Note: the PDK is modified. The flow below ran on ASAP7 with modified .lib files, in which the cells' delays, pin capacitances and power were randomly rescaled. The results are therefore not those of the original ASAP7. The other PDK files (.lef, .gds, wire RC) are unchanged.

--- config.mk ---
export PLATFORM = asap7
export DESIGN_NAME = arduino_link
export DESIGN_NICKNAME = d
export VERILOG_FILES = /design/src/rtl/arduino_link.sv
export SDC_FILE = /design/constraint.sdc
export NUM_CORES = 1
export LEC_CHECK = 0
export ABC_CLOCK_PERIOD_IN_PS = 760
export BUFFER_PORTS_ARGS = -buffer_cell BUFx4_ASAP7_75t_R
export CORE_ASPECT_RATIO = 1.2
export CORE_MARGIN = 0.75
export CORE_UTILIZATION = 28
export CORNER = WC
export DETAILED_ROUTE_END_ITERATION = 16
export PLACE_DENSITY = 0.44
export SLEW_MARGIN = 10
export SYNTH_ARGS = -nofsm -noshare
export SYNTH_HDL_FRONTEND = slang
export SYNTH_SLANG_ARGS = --single-unit
export WC_NLDM_LIB_FILES = /design/modified/asap7sc7p5t_AO_RVT_SS_nldm_211120.lib /design/modified/asap7sc7p5t_INVBUF_RVT_SS_nldm_220122.lib /design/modified/asap7sc7p5t_OA_RVT_SS_nldm_211120.lib /design/modified/asap7sc7p5t_SIMPLE_RVT_SS_nldm_211120.lib /design/modified/asap7sc7p5t_SEQ_RVT_SS_nldm_220123.lib
--- constraint.sdc ---
# times in ps, capacitances in fF
create_clock -name clock -period 760 [get_ports clock]
set_input_delay 76 -clock clock [delete_from_list [all_inputs] [get_ports clock]]
set_output_delay 76 -clock clock [all_outputs]
set_load 1 [all_outputs]
--- src/rtl/arduino_link.sv ---
// arduino_link: processor-word <-> Arduino byte link over four-phase strobes.
// RX assembles bytes LSB-first into a word; TX drains a word FIFO bytewise.
module arduino_link #(
  parameter int BYTE_LENGTH = 8,
  parameter int DATA_LENGTH = 32,
  parameter int TX_DEPTH    = 4
) (
  input  logic                   clock,
  input  logic                   reset,
  input  logic                   flag_write_arduino,
  input  logic [DATA_LENGTH-1:0] module_input,
  input  logic                   flag_read_arduino,
  output logic [DATA_LENGTH-1:0] module_output,
  output logic                   rx_valid,
  output logic                   tx_full,
  output logic                   tx_busy,
  output logic [1:0]             error_flags,
  input  logic [BYTE_LENGTH-1:0] system_input,
  input  logic                   system_input_strobe,
  output logic [BYTE_LENGTH-1:0] system_output,
  output logic                   system_output_strobe,
  input  logic                   system_output_ack
);

  localparam int NBYTES = DATA_LENGTH / BYTE_LENGTH;
  localparam int CW = (NBYTES > 1) ? $clog2(NBYTES) : 1;
  localparam int PW = $clog2(TX_DEPTH);
  localparam logic [CW-1:0] LAST = CW'(NBYTES - 1);

  typedef logic [NBYTES-1:0][BYTE_LENGTH-1:0] word_t;

  // Gray-coded so every legal transition flips one bit and the
  // decoded strobe cannot glitch toward the Arduino.
  typedef enum logic [1:0] {
    IDLE     = 2'b00,
    LOAD     = 2'b01,
    REQ      = 2'b11,
    WAIT_LOW = 2'b10
  } state_e;

  logic stb_s1_q, stb_s2_q, stb_prev_q;
  logic ack_s1_q, ack_s2_q;
  logic rx_edge;

  word_t          rx_buf_q, rx_buf_d, rx_asm;
  word_t          rx_out_q, rx_out_d;
  logic [CW-1:0]  rx_cnt_q, rx_cnt_d;
  logic           rx_valid_q, rx_valid_d;
  logic [1:0]     err_q, err_d;
  logic           rd_ok, word_done, overrun;

  logic [DATA_LENGTH-1:0] mem_q [TX_DEPTH];
  logic [PW:0]    wr_q, rd_q;
  logic           empty, full, push_ok, pop;

  state_e         state_q, state_d;
  word_t          sh_q;
  logic [CW-1:0]  idx_q;

  // Two-flop synchronizers plus edge-detect history for the RX strobe
  always_ff @(posedge clock) begin
    if (reset) begin
      stb_s1_q   <= 1'b0;
      stb_s2_q   <= 1'b0;
      stb_prev_q <= 1'b0;
      ack_s1_q   <= 1'b0;
      ack_s2_q   <= 1'b0;
    end else begin
      stb_s1_q   <= system_input_strobe;
      stb_s2_q   <= stb_s1_q;
      stb_prev_q <= stb_s2_q;
      ack_s1_q   <= system_output_ack;
      ack_s2_q   <= ack_s1_q;
    end
  end

  assign rx_edge   = stb_s2_q & ~stb_prev_q;
  assign word_done = rx_edge && (rx_cnt_q == LAST);
  assign rd_ok     = flag_read_arduino & rx_valid_q;
  assign overrun   = word_done & rx_valid_q & ~rd_ok;
  assign push_ok   = flag_write_arduino & ~full;
  assign pop       = (state_q == LOAD);

  // RX assembly, hand-off to the processor and sticky error flags
  always_comb begin
    rx_asm           = rx_buf_q;
    rx_asm[rx_cnt_q] = system_input;
    rx_buf_d         = rx_edge ? rx_asm : rx_buf_q;
    rx_cnt_d         = rx_cnt_q;
    if (rx_edge) begin
      rx_cnt_d = (rx_cnt_q == LAST) ? '0 : rx_cnt_q + 1'b1;
    end
    rx_valid_d = rx_valid_q;
    rx_out_d   = rx_out_q;
    if (rd_ok) begin
      rx_valid_d = 1'b0;
    end
    if (word_done && (!rx_valid_q || rd_ok)) begin
      rx_valid_d = 1'b1;
      rx_out_d   = rx_asm;
    end
    err_d = err_q;
    if (flag_read_arduino) err_d[0] = 1'b0;
    if (overrun)           err_d[0] = 1'b1;
    if (push_ok)           err_d[1] = 1'b0;
    if (flag_write_arduino && full) err_d[1] = 1'b1;
  end

  // RX and error state registers
  always_ff @(posedge clock) begin
    if (reset) begin
      rx_buf_q   <= '0;
      rx_out_q   <= '0;
      rx_cnt_q   <= '0;
      rx_valid_q <= 1'b0;
      err_q      <= 2'b00;
    end else begin
      rx_buf_q   <= rx_buf_d;
      rx_out_q   <= rx_out_d;
      rx_cnt_q   <= rx_cnt_d;
      rx_valid_q <= rx_valid_d;
      err_q      <= err_d;
    end
  end

  assign empty = (wr_q == rd_q);
  assign full  = (wr_q[PW] != rd_q[PW]) &&
                 (wr_q[PW-1:0] == rd_q[PW-1:0]);

  // FIFO pointers; full is judged before this cycle's pop
  always_ff @(posedge clock) begin
    if (reset) begin
      wr_q <= '0;
      rd_q <= '0;
    end else begin
      if (push_ok) wr_q <= wr_q + 1'b1;
      if (pop)     rd_q <= rd_q + 1'b1;
    end
  end

  // FIFO storage needs no reset; the pointers define its contents
  always_ff @(posedge clock) begin
    if (push_ok) mem_q[wr_q[PW-1:0]] <= module_input;
  end

  // TX FSM state register
  always_ff @(posedge clock) begin
    if (reset) state_q <= IDLE;
    else       state_q <= state_d;
  end

  // TX FSM next-state logic
  always_comb begin
    state_d = state_q;
    unique case (state_q)
      IDLE:     if (!empty) state_d = LOAD;
      LOAD:     state_d = REQ;
      REQ:      if (ack_s2_q) state_d = WAIT_LOW;
      WAIT_LOW: if (!ack_s2_q) state_d = (idx_q != LAST) ? REQ : IDLE;
      default:  state_d = IDLE;
    endcase
  end

  // TX shift register and byte index
  always_ff @(posedge clock) begin
    if (reset) begin
      sh_q  <= '0;
      idx_q <= '0;
    end else if (state_q == LOAD) begin
      sh_q  <= mem_q[rd_q[PW-1:0]];
      idx_q <= '0;
    end else if (state_q == WAIT_LOW && !ack_s2_q && idx_q != LAST) begin
      idx_q <= idx_q + 1'b1;
    end
  end

  // TX outputs decoded from registered state only
  always_comb begin
    system_output_strobe = (state_q == REQ);
    system_output        = sh_q[idx_q];
    tx_busy              = (state_q != IDLE) || !empty;
  end

  assign module_output = rx_out_q;
  assign rx_valid      = rx_valid_q;
  assign tx_full       = full;
  assign error_flags   = err_q;

endmodule
--- asap7_excerpts/config.mk ---
# From asap7/config.mk (excerpt)
# The design's config.mk overrides what is set with ?=.
export DONT_USE_CELLS          = *x1p*_ASAP7* *xp*_ASAP7*
export DONT_USE_CELLS          += SDF* ICG*
export PLACE_DENSITY ?= 0.60
export MIN_ROUTING_LAYER       ?= M2
export MIN_CLK_ROUTING_LAYER   ?= M4
export MAX_ROUTING_LAYER       ?= M7
--- asap7_excerpts/tech.lef ---
# From asap7/lef/asap7_tech_1x_201209.lef (excerpt)
LAYER M1
  TYPE ROUTING ;
  DIRECTION VERTICAL ;
  PITCH 0.036 ;
  WIDTH 0.018 ;
END M1
LAYER M2
  TYPE ROUTING ;
  DIRECTION HORIZONTAL ;
  WIDTH 0.018 ;
  PITCH 0.045 0.036 ;
END M2
LAYER M3
  TYPE ROUTING ;
  DIRECTION VERTICAL ;
  PITCH 0.036 ;
  WIDTH 0.018 ;
END M3
LAYER M4
  TYPE ROUTING ;
  DIRECTION HORIZONTAL ;
  PITCH 0.048 ;
  WIDTH 0.024 ;
END M4
LAYER M5
  TYPE ROUTING ;
  DIRECTION VERTICAL ;
  PITCH 0.048 ;
  WIDTH 0.024 ;
END M5
LAYER M6
  TYPE ROUTING ;
  DIRECTION HORIZONTAL ;
  PITCH 0.064 ;
  WIDTH 0.032 ;
END M6
LAYER M7
  TYPE ROUTING ;
  DIRECTION VERTICAL ;
  PITCH 0.064 ;
  WIDTH 0.032 ;
  TYPE ROUTING ;
  DIRECTION VERTICAL ;
END M7
# From asap7/lef/asap7sc7p5t_28_R_1x_220121a.lef (excerpt)
SITE asap7sc7p5t
  CLASS CORE ;
  SIZE 0.054 BY 0.270 ;
END asap7sc7p5t
--- asap7_excerpts/setRC.tcl ---
# From asap7/setRC.tcl (excerpt)
# kohm/um and fF/um, for estimates until the routed wires are extracted.
set_layer_rc -layer M2 -resistance 4.62311E-02 -capacitance 1.84542E-01
set_layer_rc -layer M3 -resistance 3.63251E-02 -capacitance 1.53955E-01
set_layer_rc -layer M4 -resistance 2.03083E-02 -capacitance 1.89434E-01
set_layer_rc -layer M5 -resistance 1.93005E-02 -capacitance 1.71593E-01
set_layer_rc -layer M6 -resistance 1.18619E-02 -capacitance 1.76146E-01
set_layer_rc -layer M7 -resistance 1.25311E-02 -capacitance 1.47030E-01
set_wire_rc -signal -resistance 3.23151E-02 -capacitance 1.73323E-01
set_wire_rc -clock -resistance 5.13971E-02 -capacitance 1.44549E-01
--- asap7_excerpts/modified/cells.lib ---
/* Modified .lib (not the original ASAP7 values) */
/* An excerpt, not the whole library; the values are the modified ones that the flow read. Cells:
   for some kinds of gate, the type with the most instances after synthesis of the first run. It
   also covers part of the worst setup path after layout of the first run. Some of that path's arcs
   have their delay table, with only the index points near the path's slews and loads. Where several
   tables fit an arc's edges, the slowest sets its delay; tables that set no delay on this path are
   left out. Further tables are examples, with their first few index points only. All files have the
   units and conditions of the first. Other cells, attributes and tables are omitted. */
/* /design/modified/asap7sc7p5t_AO_RVT_SS_nldm_211120.lib (modified) */
library (asap7sc7p5t_AO_RVT_SS_nldm_211120) {
  delay_model : table_lookup;
  capacitive_load_unit (1,ff);
  leakage_power_unit : "1pW";
  time_unit : "1ps";
  voltage_unit : "1V";
  nom_voltage : 0.63;
  lu_table_template (delay_template_7x7_x1) {
    variable_1 : input_net_transition;
    variable_2 : total_output_net_capacitance;
  }
  power_lut_template (power_template_7x7_x1) {
    variable_1 : input_transition_time;
    variable_2 : total_output_net_capacitance;
  }
  cell (AO32x1_ASAP7_75t_R) {
    area : 0.11664;
    leakage_power () {
      value : 1378.29;
    }
    pin (Y) {
      direction : output;
      function : "(A1 * A2 * A3) + (B1 * B2)";
      timing () {
        related_pin : "A1";
        timing_sense : positive_unate;
        timing_type : combinational;
        cell_rise (delay_template_7x7_x1) {
          index_1 ("5, 10, 20");
          index_2 ("0.72, 1.44, 2.88");
          values ( \
            "32.7485, 38.7005, 49.1042", \
            "34.1262, 40.0935, 50.4617", \
            "37.2238, 43.1789, 53.5627" \
          );
        }
      }
      internal_power () {
        related_pin : "B2";
        when : "(!A1 * !A2 * !A3 * B1)";
        rise_power (power_template_7x7_x1) {
          index_1 ("5, 10, 20");
          index_2 ("0.72, 1.44");
          values ( \
            "0.098033, 0.101058", \
            "0.096362, 0.0995128", \
            "0.0940904, 0.096902" \
          );
        }
      }
    }
    pin (A1) {
      direction : input;
      capacitance : 0.546364;
    }
    pin (A2) {
      direction : input;
      capacitance : 0.447939;
    }
    pin (A3) {
      direction : input;
      capacitance : 0.50445;
    }
    pin (B1) {
      direction : input;
      capacitance : 0.486009;
    }
    pin (B2) {
      direction : input;
      capacitance : 0.43652;
    }
  }
}
/* /design/modified/asap7sc7p5t_INVBUF_RVT_SS_nldm_220122.lib (modified) */
library (asap7sc7p5t_INVBUF_RVT_SS_nldm_211120) {
  lu_table_template (delay_template_7x7_x1) {
    variable_1 : input_net_transition;
    variable_2 : total_output_net_capacitance;
  }
  cell (BUFx2_ASAP7_75t_R) {
    area : 0.0729;
    leakage_power () {
      value : 2809.99;
    }
    pin (Y) {
      direction : output;
      function : "A";
    }
    pin (A) {
      direction : input;
      capacitance : 0.673645;
    }
  }
  cell (BUFx4_ASAP7_75t_R) {
    area : 0.10206;
    pin (Y) {
      direction : output;
      function : "A";
      timing () {
        related_pin : "A";
        timing_sense : positive_unate;
        timing_type : combinational;
        cell_rise (delay_template_7x7_x1) {
          index_1 ("40, 80");
          index_2 ("2.88, 5.76");
          values ( \
            "60.5271, 68.2507", \
            "77.7501, 85.6378" \
          );
        }
      }
    }
    pin (A) {
      direction : input;
      capacitance : 0.680142;
    }
  }
  cell (BUFx8_ASAP7_75t_R) {
    area : 0.17496;
    pin (Y) {
      direction : output;
      function : "A";
      timing () {
        related_pin : "A";
        timing_sense : positive_unate;
        timing_type : combinational;
        cell_rise (delay_template_7x7_x1) {
          index_1 ("40, 80, 160");
          index_2 ("23.04, 46.08, 92.16, 184.32");
          values ( \
            "79.3714, 104.468, 153.408, 251.159", \
            "96.4409, 121.461, 170.547, 268.213", \
            "120.755, 145.817, 194.971, 292.518" \
          );
        }
      }
    }
    pin (A) {
      direction : input;
      capacitance : 1.05842;
    }
  }
  cell (INVx1_ASAP7_75t_R) {
    area : 0.04374;
    leakage_power () {
      value : 685.943;
    }
    pin (Y) {
      direction : output;
      function : "!A";
      timing () {
        related_pin : "A";
        timing_sense : negative_unate;
        timing_type : combinational;
        cell_rise (delay_template_7x7_x1) {
          index_1 ("5, 10");
          index_2 ("0.72, 1.44");
          values ( \
            "14.2085, 20.9113", \
            "16.7389, 23.4879" \
          );
        }
      }
    }
    pin (A) {
      direction : input;
      capacitance : 0.763971;
    }
  }
}
/* /design/modified/asap7sc7p5t_OA_RVT_SS_nldm_211120.lib (modified) */
library (asap7sc7p5t_OA_RVT_SS_nldm_211120) {
  lu_table_template (delay_template_7x7_x1) {
    variable_1 : input_net_transition;
    variable_2 : total_output_net_capacitance;
  }
  power_lut_template (power_template_7x7_x1) {
    variable_1 : input_transition_time;
    variable_2 : total_output_net_capacitance;
  }
  cell (OA211x2_ASAP7_75t_R) {
    area : 0.11664;
    leakage_power () {
      value : 3614;
    }
    pin (Y) {
      direction : output;
      function : "(A1 * B * C) + (A2 * B * C)";
      timing () {
        related_pin : "A1";
        timing_sense : positive_unate;
        timing_type : combinational;
        cell_rise (delay_template_7x7_x1) {
          index_1 ("5, 10");
          index_2 ("1.44, 2.88");
          values ( \
            "59.7776, 70.0863", \
            "61.9698, 72.2532" \
          );
        }
      }
      internal_power () {
        related_pin : "C";
        when : "(!A1 * A2 * B)";
        rise_power (power_template_7x7_x1) {
          index_1 ("5, 10, 20");
          index_2 ("1.44, 2.88");
          values ( \
            "0.147088, 0.150943", \
            "0.146397, 0.150262", \
            "0.145179, 0.149351" \
          );
        }
      }
    }
    pin (A1) {
      direction : input;
      capacitance : 0.547547;
    }
    pin (A2) {
      direction : input;
      capacitance : 0.582498;
    }
    pin (B) {
      direction : input;
      capacitance : 0.44158;
    }
    pin (C) {
      direction : input;
      capacitance : 0.453939;
    }
  }
}
/* /design/modified/asap7sc7p5t_SIMPLE_RVT_SS_nldm_211120.lib (modified) */
library (asap7sc7p5t_SIMPLE_RVT_SS_nldm_211120) {
  lu_table_template (delay_template_7x7_x1) {
    variable_1 : input_net_transition;
    variable_2 : total_output_net_capacitance;
  }
  cell (AND4x1_ASAP7_75t_R) {
    area : 0.10206;
    leakage_power () {
      value : 1245.06;
    }
    pin (Y) {
      direction : output;
      function : "(A * B * C * D)";
      timing () {
        related_pin : "A";
        timing_sense : positive_unate;
        timing_type : combinational;
        cell_rise (delay_template_7x7_x1) {
          index_1 ("5, 10, 20");
          index_2 ("0.72, 1.44, 2.88");
          values ( \
            "43.8846, 51.1809, 63.5624", \
            "45.0477, 52.318, 64.6071", \
            "47.6763, 54.9529, 67.259" \
          );
        }
      }
    }
    pin (A) {
      direction : input;
      capacitance : 0.613898;
    }
    pin (B) {
      direction : input;
      capacitance : 0.567145;
    }
    pin (C) {
      direction : input;
      capacitance : 0.563113;
    }
    pin (D) {
      direction : input;
      capacitance : 0.584394;
    }
  }
  cell (NAND2x1_ASAP7_75t_R) {
    area : 0.08748;
    leakage_power () {
      value : 1458.46;
    }
    pin (Y) {
      direction : output;
      function : "(!A) + (!B)";
    }
    pin (A) {
      direction : input;
      capacitance : 0.897152;
    }
    pin (B) {
      direction : input;
      capacitance : 0.896711;
    }
  }
  cell (NAND3x1_ASAP7_75t_R) {
    area : 0.16038;
    pin (Y) {
      direction : output;
      function : "(!A) + (!B) + (!C)";
      timing () {
        related_pin : "A";
        timing_sense : negative_unate;
        timing_type : combinational;
        cell_rise (delay_template_7x7_x1) {
          index_1 ("20, 40, 80");
          index_2 ("1.44, 2.88");
          values ( \
            "26.7089, 37.3942", \
            "34.5125, 45.2048", \
            "46.1572, 60.3604" \
          );
        }
      }
    }
    pin (A) {
      direction : input;
      capacitance : 1.16914;
    }
    pin (B) {
      direction : input;
      capacitance : 1.13598;
    }
    pin (C) {
      direction : input;
      capacitance : 1.0857;
    }
  }
  cell (NOR2x1_ASAP7_75t_R) {
    area : 0.08748;
    leakage_power () {
      value : 1487.78;
    }
    pin (Y) {
      direction : output;
      function : "(!A * !B)";
      timing () {
        related_pin : "A";
        timing_sense : negative_unate;
        timing_type : combinational;
        cell_rise (delay_template_7x7_x1) {
          index_1 ("5, 10");
          index_2 ("0.72, 1.44, 2.88");
          values ( \
            "13.6658, 18.2229, 27.2376", \
            "15.2653, 19.8562, 28.9079" \
          );
        }
      }
    }
    pin (A) {
      direction : input;
      capacitance : 0.987215;
    }
    pin (B) {
      direction : input;
      capacitance : 1.00344;
    }
  }
  cell (OR3x1_ASAP7_75t_R) {
    area : 0.08748;
    leakage_power () {
      value : 1430.07;
    }
    pin (Y) {
      direction : output;
      function : "(A) + (B) + (C)";
      timing () {
        related_pin : "A";
        timing_sense : positive_unate;
        timing_type : combinational;
        cell_rise (delay_template_7x7_x1) {
          index_1 ("5, 10");
          index_2 ("0.72, 1.44");
          values ( \
            "23.871, 29.9183", \
            "26.035, 32.1122" \
          );
        }
      }
    }
    pin (A) {
      direction : input;
      capacitance : 0.527212;
    }
    pin (B) {
      direction : input;
      capacitance : 0.490467;
    }
    pin (C) {
      direction : input;
      capacitance : 0.490967;
    }
  }
  cell (XNOR2x2_ASAP7_75t_R) {
    area : 0.16038;
    leakage_power () {
      value : 4165.55;
    }
    pin (Y) {
      direction : output;
      function : "(A * B) + (!A * !B)";
      timing () {
        related_pin : "A";
        timing_sense : negative_unate;
        timing_type : combinational;
        when : "!B";
        cell_fall (delay_template_7x7_x1) {
          index_1 ("160, 320");
          index_2 ("1.44, 2.88, 5.76");
          values ( \
            "133.339, 142.15, 156.484", \
            "163.6, 172.415, 186.79" \
          );
        }
      }
    }
    pin (A) {
      direction : input;
      capacitance : 1.10969;
    }
    pin (B) {
      direction : input;
      capacitance : 1.05631;
    }
  }
}
/* /design/modified/asap7sc7p5t_SEQ_RVT_SS_nldm_220123.lib (modified) */
library (asap7sc7p5t_SEQ_RVT_SS_nldm_220123) {
  lu_table_template (delay_template_7x7) {
    variable_1 : input_net_transition;
    variable_2 : total_output_net_capacitance;
  }
  power_lut_template (passive_power_template_7x1) {
    variable_1 : input_transition_time;
  }
  cell (DFFHQNx1_ASAP7_75t_R) {
    area : 0.2916;
    leakage_power () {
      value : 4722.36;
    }
    pin (QN) {
      direction : output;
      function : "IQN";
    }
    pin (CLK) {
      direction : input;
      capacitance : 0.428772;
      internal_power () {
        when : "(!D * !QN)";
        fall_power (passive_power_template_7x1) {
          index_1 ("5, 10");
          values ( \
            "0.38812, 0.386311" \
          );
        }
      }
    }
    pin (D) {
      direction : input;
      capacitance : 0.503737;
    }
    ff (IQN,IQNN) {
      clocked_on : "CLK";
      next_state : "!D";
    }
  }
  cell (DFFHQNx3_ASAP7_75t_R) {
    area : 0.32076;
    pin (QN) {
      direction : output;
      function : "IQN";
      timing () {
        related_pin : "CLK";
        timing_sense : non_unate;
        timing_type : rising_edge;
        cell_rise (delay_template_7x7) {
          index_1 ("20, 40, 80");
          index_2 ("1.44, 2.88, 5.76, 11.52");
          values ( \
            "113.668, 122.807, 137.241, 160.083", \
            "122.089, 131.242, 145.676, 168.526", \
            "135.066, 144.203, 158.642, 181.479" \
          );
        }
      }
    }
    pin (CLK) {
      direction : input;
      capacitance : 0.429575;
    }
    pin (D) {
      direction : input;
      capacitance : 0.504038;
    }
    ff (IQN,IQNN) {
      clocked_on : "CLK";
      next_state : "!D";
    }
  }
}
The following results are with the modified .lib, not the original.
### Cells and area after synthesis of the first run, for the excerpt's cell types

Cells by type
* DFFHQNx1: number 236, area 68.818 um^2
* INVx1: number 203, area 8.879 um^2
* NAND2x1: number 117, area 10.235 um^2
* OA211x2: number 114, area 13.297 um^2
* BUFx2: number 99, area 7.217 um^2
* AO32x1: number 96, area 11.197 um^2
* AND4x1: number 50, area 5.103 um^2
* OR3x1: number 43, area 3.762 um^2
* NOR2x1: number 19, area 1.662 um^2
* XNOR2x2: number 6, area 0.962 um^2
* NAND3x1: number 1, area 0.160 um^2
* other types (19): number 182, area 18.560 um^2
* total: number 1166, area 149.853 um^2

### Worst setup path after layout of the first run, arc by arc

Extracted parasitics: loads include the wires, and delays are computed at the effective capacitance, not at the whole load.

* path type: register to output
* launch clock arrival: 163.1 ps

Arcs
* DFFHQNx3: timing arc CLK -> QN, edges rise -> rise, wire delay to the input 0.0 ps, slew at the input 35.1 ps, fanout 4, output load 5.17 fF, cell delay 140.5 ps, output arrival 303.6 ps
* BUFx8: timing arc A -> Y, edges rise -> rise, wire delay to the input 0.3 ps, slew at the input 70.4 ps, fanout 67, output load 58.71 fF, cell delay 101.4 ps, output arrival 405.3 ps
* XNOR2x2: timing arc A -> Y, edges rise -> fall, wire delay to the input 9.7 ps, slew at the input 175.5 ps, fanout 2, output load 2.04 fF, cell delay 139.9 ps, output arrival 554.8 ps
* NAND3x1: timing arc A -> Y, edges fall -> rise, wire delay to the input 0.2 ps, slew at the input 39.6 ps, fanout 2, output load 1.93 fF, cell delay 37.9 ps, output arrival 592.9 ps
* BUFx4: timing arc A -> Y, edges rise -> rise, wire delay to the input 0.4 ps, slew at the input 50.9 ps, fanout 1, output load 1.83 fF, cell delay 62.3 ps, output arrival 655.6 ps

* data arrival time: 656.1 ps
* required time: 684.0 ps
* slack: 27.9 ps

The following results are with the modified .lib, not the original.
==> run summary, run 1 <==
Hold WS: 4.56 ps
Post-CTS Setup Inserts: 0
Cells after Synth: 1,166
Worst hold-check path type: in -> reg
CP Launch Type: flop
Top post-synthesis cells by count: DFFHQNx1, INVx1, NAND2x1
Tcrit/Tclk final: 0.963
R2r worst-path depth: 5
Finished Core Util: 0.320
Global-route wire length before repair: 5410 µm
Endpoints failing hold: 0
P per Cell Area: 4360 mW/mm²
Clk root buf: BUFx8
Worst r2r dst: mem_q[1][12]
Routed len/inst: 2.51 µm
Worst vdd ir: 0.00175 V
Max Clock Skew: 14.6 ps
Worst reg-to-reg setup slack: 117 ps
Worst hold stages: 2
Clock Sinks: 236
Status: complete, no violations
Leading area contributor after synthesis: DFFHQNx1
Ys Warns: 1
Routed Antenna Nets: 0
Synth unique cells: 30
Core area: 529 µm²
Placed insts: 1,365
Top-count cell post-synth: DFFHQNx1
Pre-CTS setup slack: 119 ps
Yosys top cell area share: 0.459
M4 wire len: 252 µm
RSZ-0062 raised after global routing: no
Die ar.: 607 µm²
Total CTS buffers: 13
Fin nets: 1,311
Vias after detailed routing: 10,700
CTS max path bufs: 3
Worst hold endpoint: mem_q[2][16]
Share of layout cells above drive strength 1: 0.284
Leakage: 2800 nW
Clock-pin slew on the worst setup and hold paths: 36 ps
Slack of the critical path: 27.9 ps
Remaining DRCs: 0
CP Class: reg -> out
Measured slew at the worst slew-check pin: 267 ps
Number of global-route vias before repair: 9,476
Mapped Area: 150 µm²
Die H: 26.8 µm
Ant diodes: 0
Asr flop ratio synth: 0
Setup TNS: 0 ps
F_max: 1370 MHz
Sequential cell area fraction in the yosys report: 0.459
Global Route Usage Sum: 0.0707
Starting Density: 0.283
Die extent in x: 22.6 µm
Total grt overflow: 0
Row count: 93
Drt via density: 7.32
Pre-Repair DR Iteration Count: 4
Pins Over Slew Limit: 0
Setup crit end kind: primary output
Crit-path max FO: 67
Routed wire length: 3660 µm
M2 wire length: 1520 µm
# setup viols final: 0
DR WL M3: 1820 µm
Number of synthesized register bits: 236
Mean area per synthesized cell: 0.129 µm²
TritonCTS clock tree: built
Hold_sp: flag_write_arduino
Arr. time, crit path: 656 ps
Routability cong.: 0.535
Rel. slew slack: 0.167
Latest clock arrival within the worst-skew pair: 163 ps
Post-layout min period: 732 ps
Primary FF master, synth: DFFHQNx1
FF-to-FF Start: rd_q[0]
Final non-filler cell total: 1,457
First-iteration detailed-routing DRC count: 230
Top post-synthesis cells by area: DFFHQNx1, OA211x2, AO32x1
WP data required: 684 ps
H-tree depth: 1
I/O Pins: 92
HPWL Detailed: 2240 µm
Syn_nets: 1,212
IO buf count: 91
Layout area overhead: 12.8%
Pin count of the biggest net entering global routing: 71
Maxcap violations: 0
## state kept, by name (all words and copies together), names as in the netlist
name and cells:
rx_cnt_q 2, wr_q 3, stb_s2_q 1, ack_s2_q 1, stb_prev_q 1, stb_s1_q 1
module_output 32, ack_s1_q 1, idx_q 2, rd_q 3, sh_q 32, error_flags 2
rx_buf_q 24, rx_valid 1, mem_q 128, state_q 2
## cells by family (layout without fill, tap and decap cells)
| logic type | count (synthesis) | after routing | share of synthesized area |
|---|---|---|---|
| buffers and inverters | 313 | 418 | 0.117 |
| DFF | 236 | 236 | 0.459 |
| and+or+nand+nor | 302 | 302 | 0.184 |
| AOI/OAI and AO/OA | 307 | 307 | 0.231 |
| xor gates and xnor gates | 8 | 8 | 0.00866 |
## metal layers
layer | part of all wire | vias up | GRT usage
M1 | - | 4245 | -
M3 | 0.50 | 442 | 0.148
M7 | 0 | - | 0
M5 | 0.019 | 0 | 0.0120
M6 | 0 | 0 | 0
M4 | 0.069 | 45 | 0.0122
M2 | 0.41 | 5931 | 0.169
## repair_timing
action | CTS | global route
hold buffers | 58 | 11
setup endpoints to repair | 1 | 0
hold endpoints to repair | 152 | 17
gates resized for setup | 1 | 0
## power by group
| part | switching, mW | internal [mW] |
|---|---|---|
| Clock | 0.104 | 0.0921 |
| Combinational | 0.0886 | 0.100 |
| Sequential | 0.0287 | 0.320 |
| Total | 0.222 | 0.512 |
## critical path: stages (launching register included)
cell	delay (ps)
DFFHQNx3	141
BUFx8	101
XNOR2x2	140
NAND3x1	38
BUFx4	62
## worst max-delay path by stage
stage                  from      endpoint  slack, ps  depth (start not counted)
detailed placement  rd_q[1]  mem_q[0][13]        119                          5
CTS                 rd_q[1]       tx_busy        0.6                          4
global route        rd_q[1]       tx_busy          2                          4
finish              rd_q[1]       tx_busy         28                          4
floorplan           wr_q[1]  mem_q[1][10]        189                          7
global placement    rd_q[0]   mem_q[1][9]        128                          5
## through the flow
step | power [mW] | area (µm²)
2_1_floorplan | 0.513 | 150
3_3_place_gp | 0.545 | 159
3_5_place_dp | 0.546 | 159
4_1_cts | 0.741 | 168
5_1_grt | 0.763 | 169
6_report | 0.736 | 169
## layout by cell type (no fill, tap or decap), drive strengths merged, types with 16 or more instances in the layout
cell	count
INV	209
OA211	114
NOR2	19
AO21	71
AO32	96
BUF	209
OR3	44
AOI211	16
AND3	44
NAND2	117
AND4	50
DFFHQN	236
## final cells by class
cell class / count / area [µm²]
fill: 2456 / 360
tap: 186 / 5.42
multi-input combinational: 617 / 63.6
clock buffer: 16 / 4.14
timing repair buffer: 193 / 17.5
sequential: 236 / 68.9
clock inverter: 5 / 0.408
inverter: 204 / 9.05
Note: power is estimated with default switching activity, not from simulation.
==> run 2: changes to the inputs <==
==> constraint.sdc (replaced) <==
# times in ps, capacitances in fF
create_clock -name clock -period 760 [get_ports clock]
set_input_delay 0 -clock clock [delete_from_list [all_inputs] [get_ports clock]]
set_output_delay 0 -clock clock [all_outputs]
set_load 1 [all_outputs]
The following results are with the modified .lib, not the original.
==> run 2 against run 1 <==
  * Largest cell class unchanged
  * First-iteration DRC count up 33%
  * Sequential power about the same
  * Final cell count up 7.2%
  * Largest power group unchanged
  * Critical path type unchanged
  * Critical path depth up 1
  * Cell area up 4.8%
==> run summary, run 2 (same netlist as run 1, synthesis figures left out) <==
Endpoints failing hold: 0 (unchanged)
Measured slew at the worst slew-check pin: 272 ps (+5.67 ps)
Total grt overflow: 0 (unchanged)
Routability cong.: 0.533 (-0.39%)
Routed len/inst: 2.37 µm (-5.7%)
Clock power frac: 0.274 (+0.007)
Pin count of the biggest net entering global routing: 58 (-18%)
Most common cell after layout, fill and taps aside: DFFHQNx1
H-tree depth: 1 (unchanged)
CP Class: reg -> out
Leakage: 2980 nW (+6.3%)
Worst vdd ir: 0.00181 V (+3.2%)
Core area: 529 µm² (unchanged)
Worst hold-check path type: in -> reg
Die extent in x: 22.6 µm (unchanged)
CTS max path bufs: 3 (unchanged)
CP Launch Type: flop
Most frequent cells in the layout: DFFHQNx1, INVx1, BUFx2, NAND2x1, OA211x2
Routed wire length: 3700 µm (+1.1%)
Worst hold stages: 5 (+3)
WP data required: 760 ps (+76 ps)
P per Cell Area: 4330 mW/mm² (-0.74%)
Drt via density: 7.06 (-3.5%)
Die ar.: 607 µm² (unchanged)
R2r worst-path depth: 6 (+1)
Clock-pin slew on the worst setup and hold paths: 35 ps (about the same)
Combinational share of power: 0.269 (+0.011)
Finished Core Util: 0.335 (+0.0155)
Tcrit/Tclk final: 0.908 (-0.0557)
F_max: 1450 MHz (+6.1%)
Worst reg-to-reg setup slack: 79 ps (-38 ps)
Ant diodes: 0 (unchanged)
Int Pwr: 536 µW (+4.8%)
Starting Density: 0.283 (unchanged)
# setup viols final: 0 (unchanged)
Sw Share: 0.296 (-0.00495)
Crit-path max FO: 26 (-61%)
Latest clock arrival within the worst-skew pair: 165 ps (about the same)
Vias after detailed routing: 11,000 (+3.5%)
Maxcap violations: 0 (unchanged)
Pins Over Slew Limit: 0 (unchanged)
Rel. slew slack: 0.149 (-0.0177)
Setup TNS: 0 ps (unchanged)
TritonCTS clock tree: built
First-iteration detailed-routing DRC count: 306 (+33%)
I/O Pins: 92 (unchanged)
Arr. time, crit path: 690 ps (+34 ps)
Sw Pwr: 227 µW (+2.4%)
Global Route Usage Sum: 0.0715 (+0.000824)
Global-route wire length before repair: 5480 µm (+1.3%)
Total CTS buffers: 13 (unchanged)
Register share of total power: 0.457 (-0.017)
Row count: 93 (unchanged)
Fin nets: 1,416 (+8.0%)
Pre-Repair DR Iteration Count: 4 (unchanged)
Worst hold endpoint: mem_q[1][21]
Max Clock Skew: 15.1 ps (+0.489 ps)
Hold_sp: module_input[21]
Worst r2r dst: mem_q[1][30]
Share of layout cells above drive strength 1: 0.339 (+0.0546)
RSZ-0062 raised after global routing: no
Layout area overhead: 18.2%
Setup crit end kind: primary output
Post-layout min period: 690 ps (-42.4 ps)
HPWL Detailed: 2300 µm (+2.6%)
Status: complete, no violations
FF-to-FF Start: rd_q[2]
Remaining DRCs: 0 (unchanged)
Routed Antenna Nets: 0 (unchanged)
Clk root buf: BUFx8
Number of global-route vias before repair: 9,903 (+4.5%)
Clock Sinks: 236 (unchanged)
IO buf count: 91 (unchanged)
Die H: 26.8 µm (unchanged)
Max reg flops: 128 (unchanged)
run 2: final cells by class:
class                      count  area [µm²]
multi-input combinational    617        63.6
fill                        2563         352
sequential                   236        68.9
clock buffer                  18        4.77
clock inverter                 3       0.277
inverter                     204        9.05
timing repair buffer         298        25.2
tap                          186        5.42
run 2: power by group through the flow:
stage	clock, mW	combinational (mW)	sequential (mW)
global placement	0	0.185	0.360
CTS	0.214	0.207	0.350
floorplan	0	0.158	0.355
detailed placement	0	0.186	0.360
finish	0.210	0.206	0.350
global route	0.222	0.219	0.353
run 2: worst max-delay path, stage by stage (launching register included):
cell and delay [ps]:
DFFHQNx2 221, BUFx2 130, NOR2x1 30, AO21x1 46, AO21x1 38, BUFx4 55
run 2: through the flow:
stage          area, µm²  setup WS [ps]  hold slack [ps]  total power [mW]  instances
2_1_floorplan        150            189            -10.4             0.513       1166
3_3_place_gp         159            132             61.1             0.545       1368
3_5_place_dp         159            128             60.9             0.546       1368
4_1_cts              177           61.0            0.102             0.771       1561
5_1_grt              177           40.3            0.252             0.793       1562
6_report             177           70.3             5.97             0.766       1562
run 2: how the worst max path moves through the flow:
stage	start	to	cells past startpoint
4_1_cts	idx_q[0]	system_output[5]	5
3_5_place_dp	rd_q[0]	mem_q[1][28]	5
6_report	idx_q[0]	system_output[5]	5
2_1_floorplan	wr_q[1]	mem_q[1][10]	7
3_3_place_gp	rd_q[0]	mem_q[1][29]	5
5_1_grt	idx_q[0]	system_output[5]	5
run 2: repair_timing:
action / in CTS / in global routing
hold buffers: 172 / 1
hold endpoints to repair: 187 / 2
setup buffers: 0 / 0
run 2: routing by layer:
layer	wire, µm	track usage	part of all wire
M2	1530	0.168	0.41
M3	1890	0.154	0.51
M4	226	0.0108	0.061
M5	48	0.0104	0.013
M6	0	0	0
M7	0	0	0
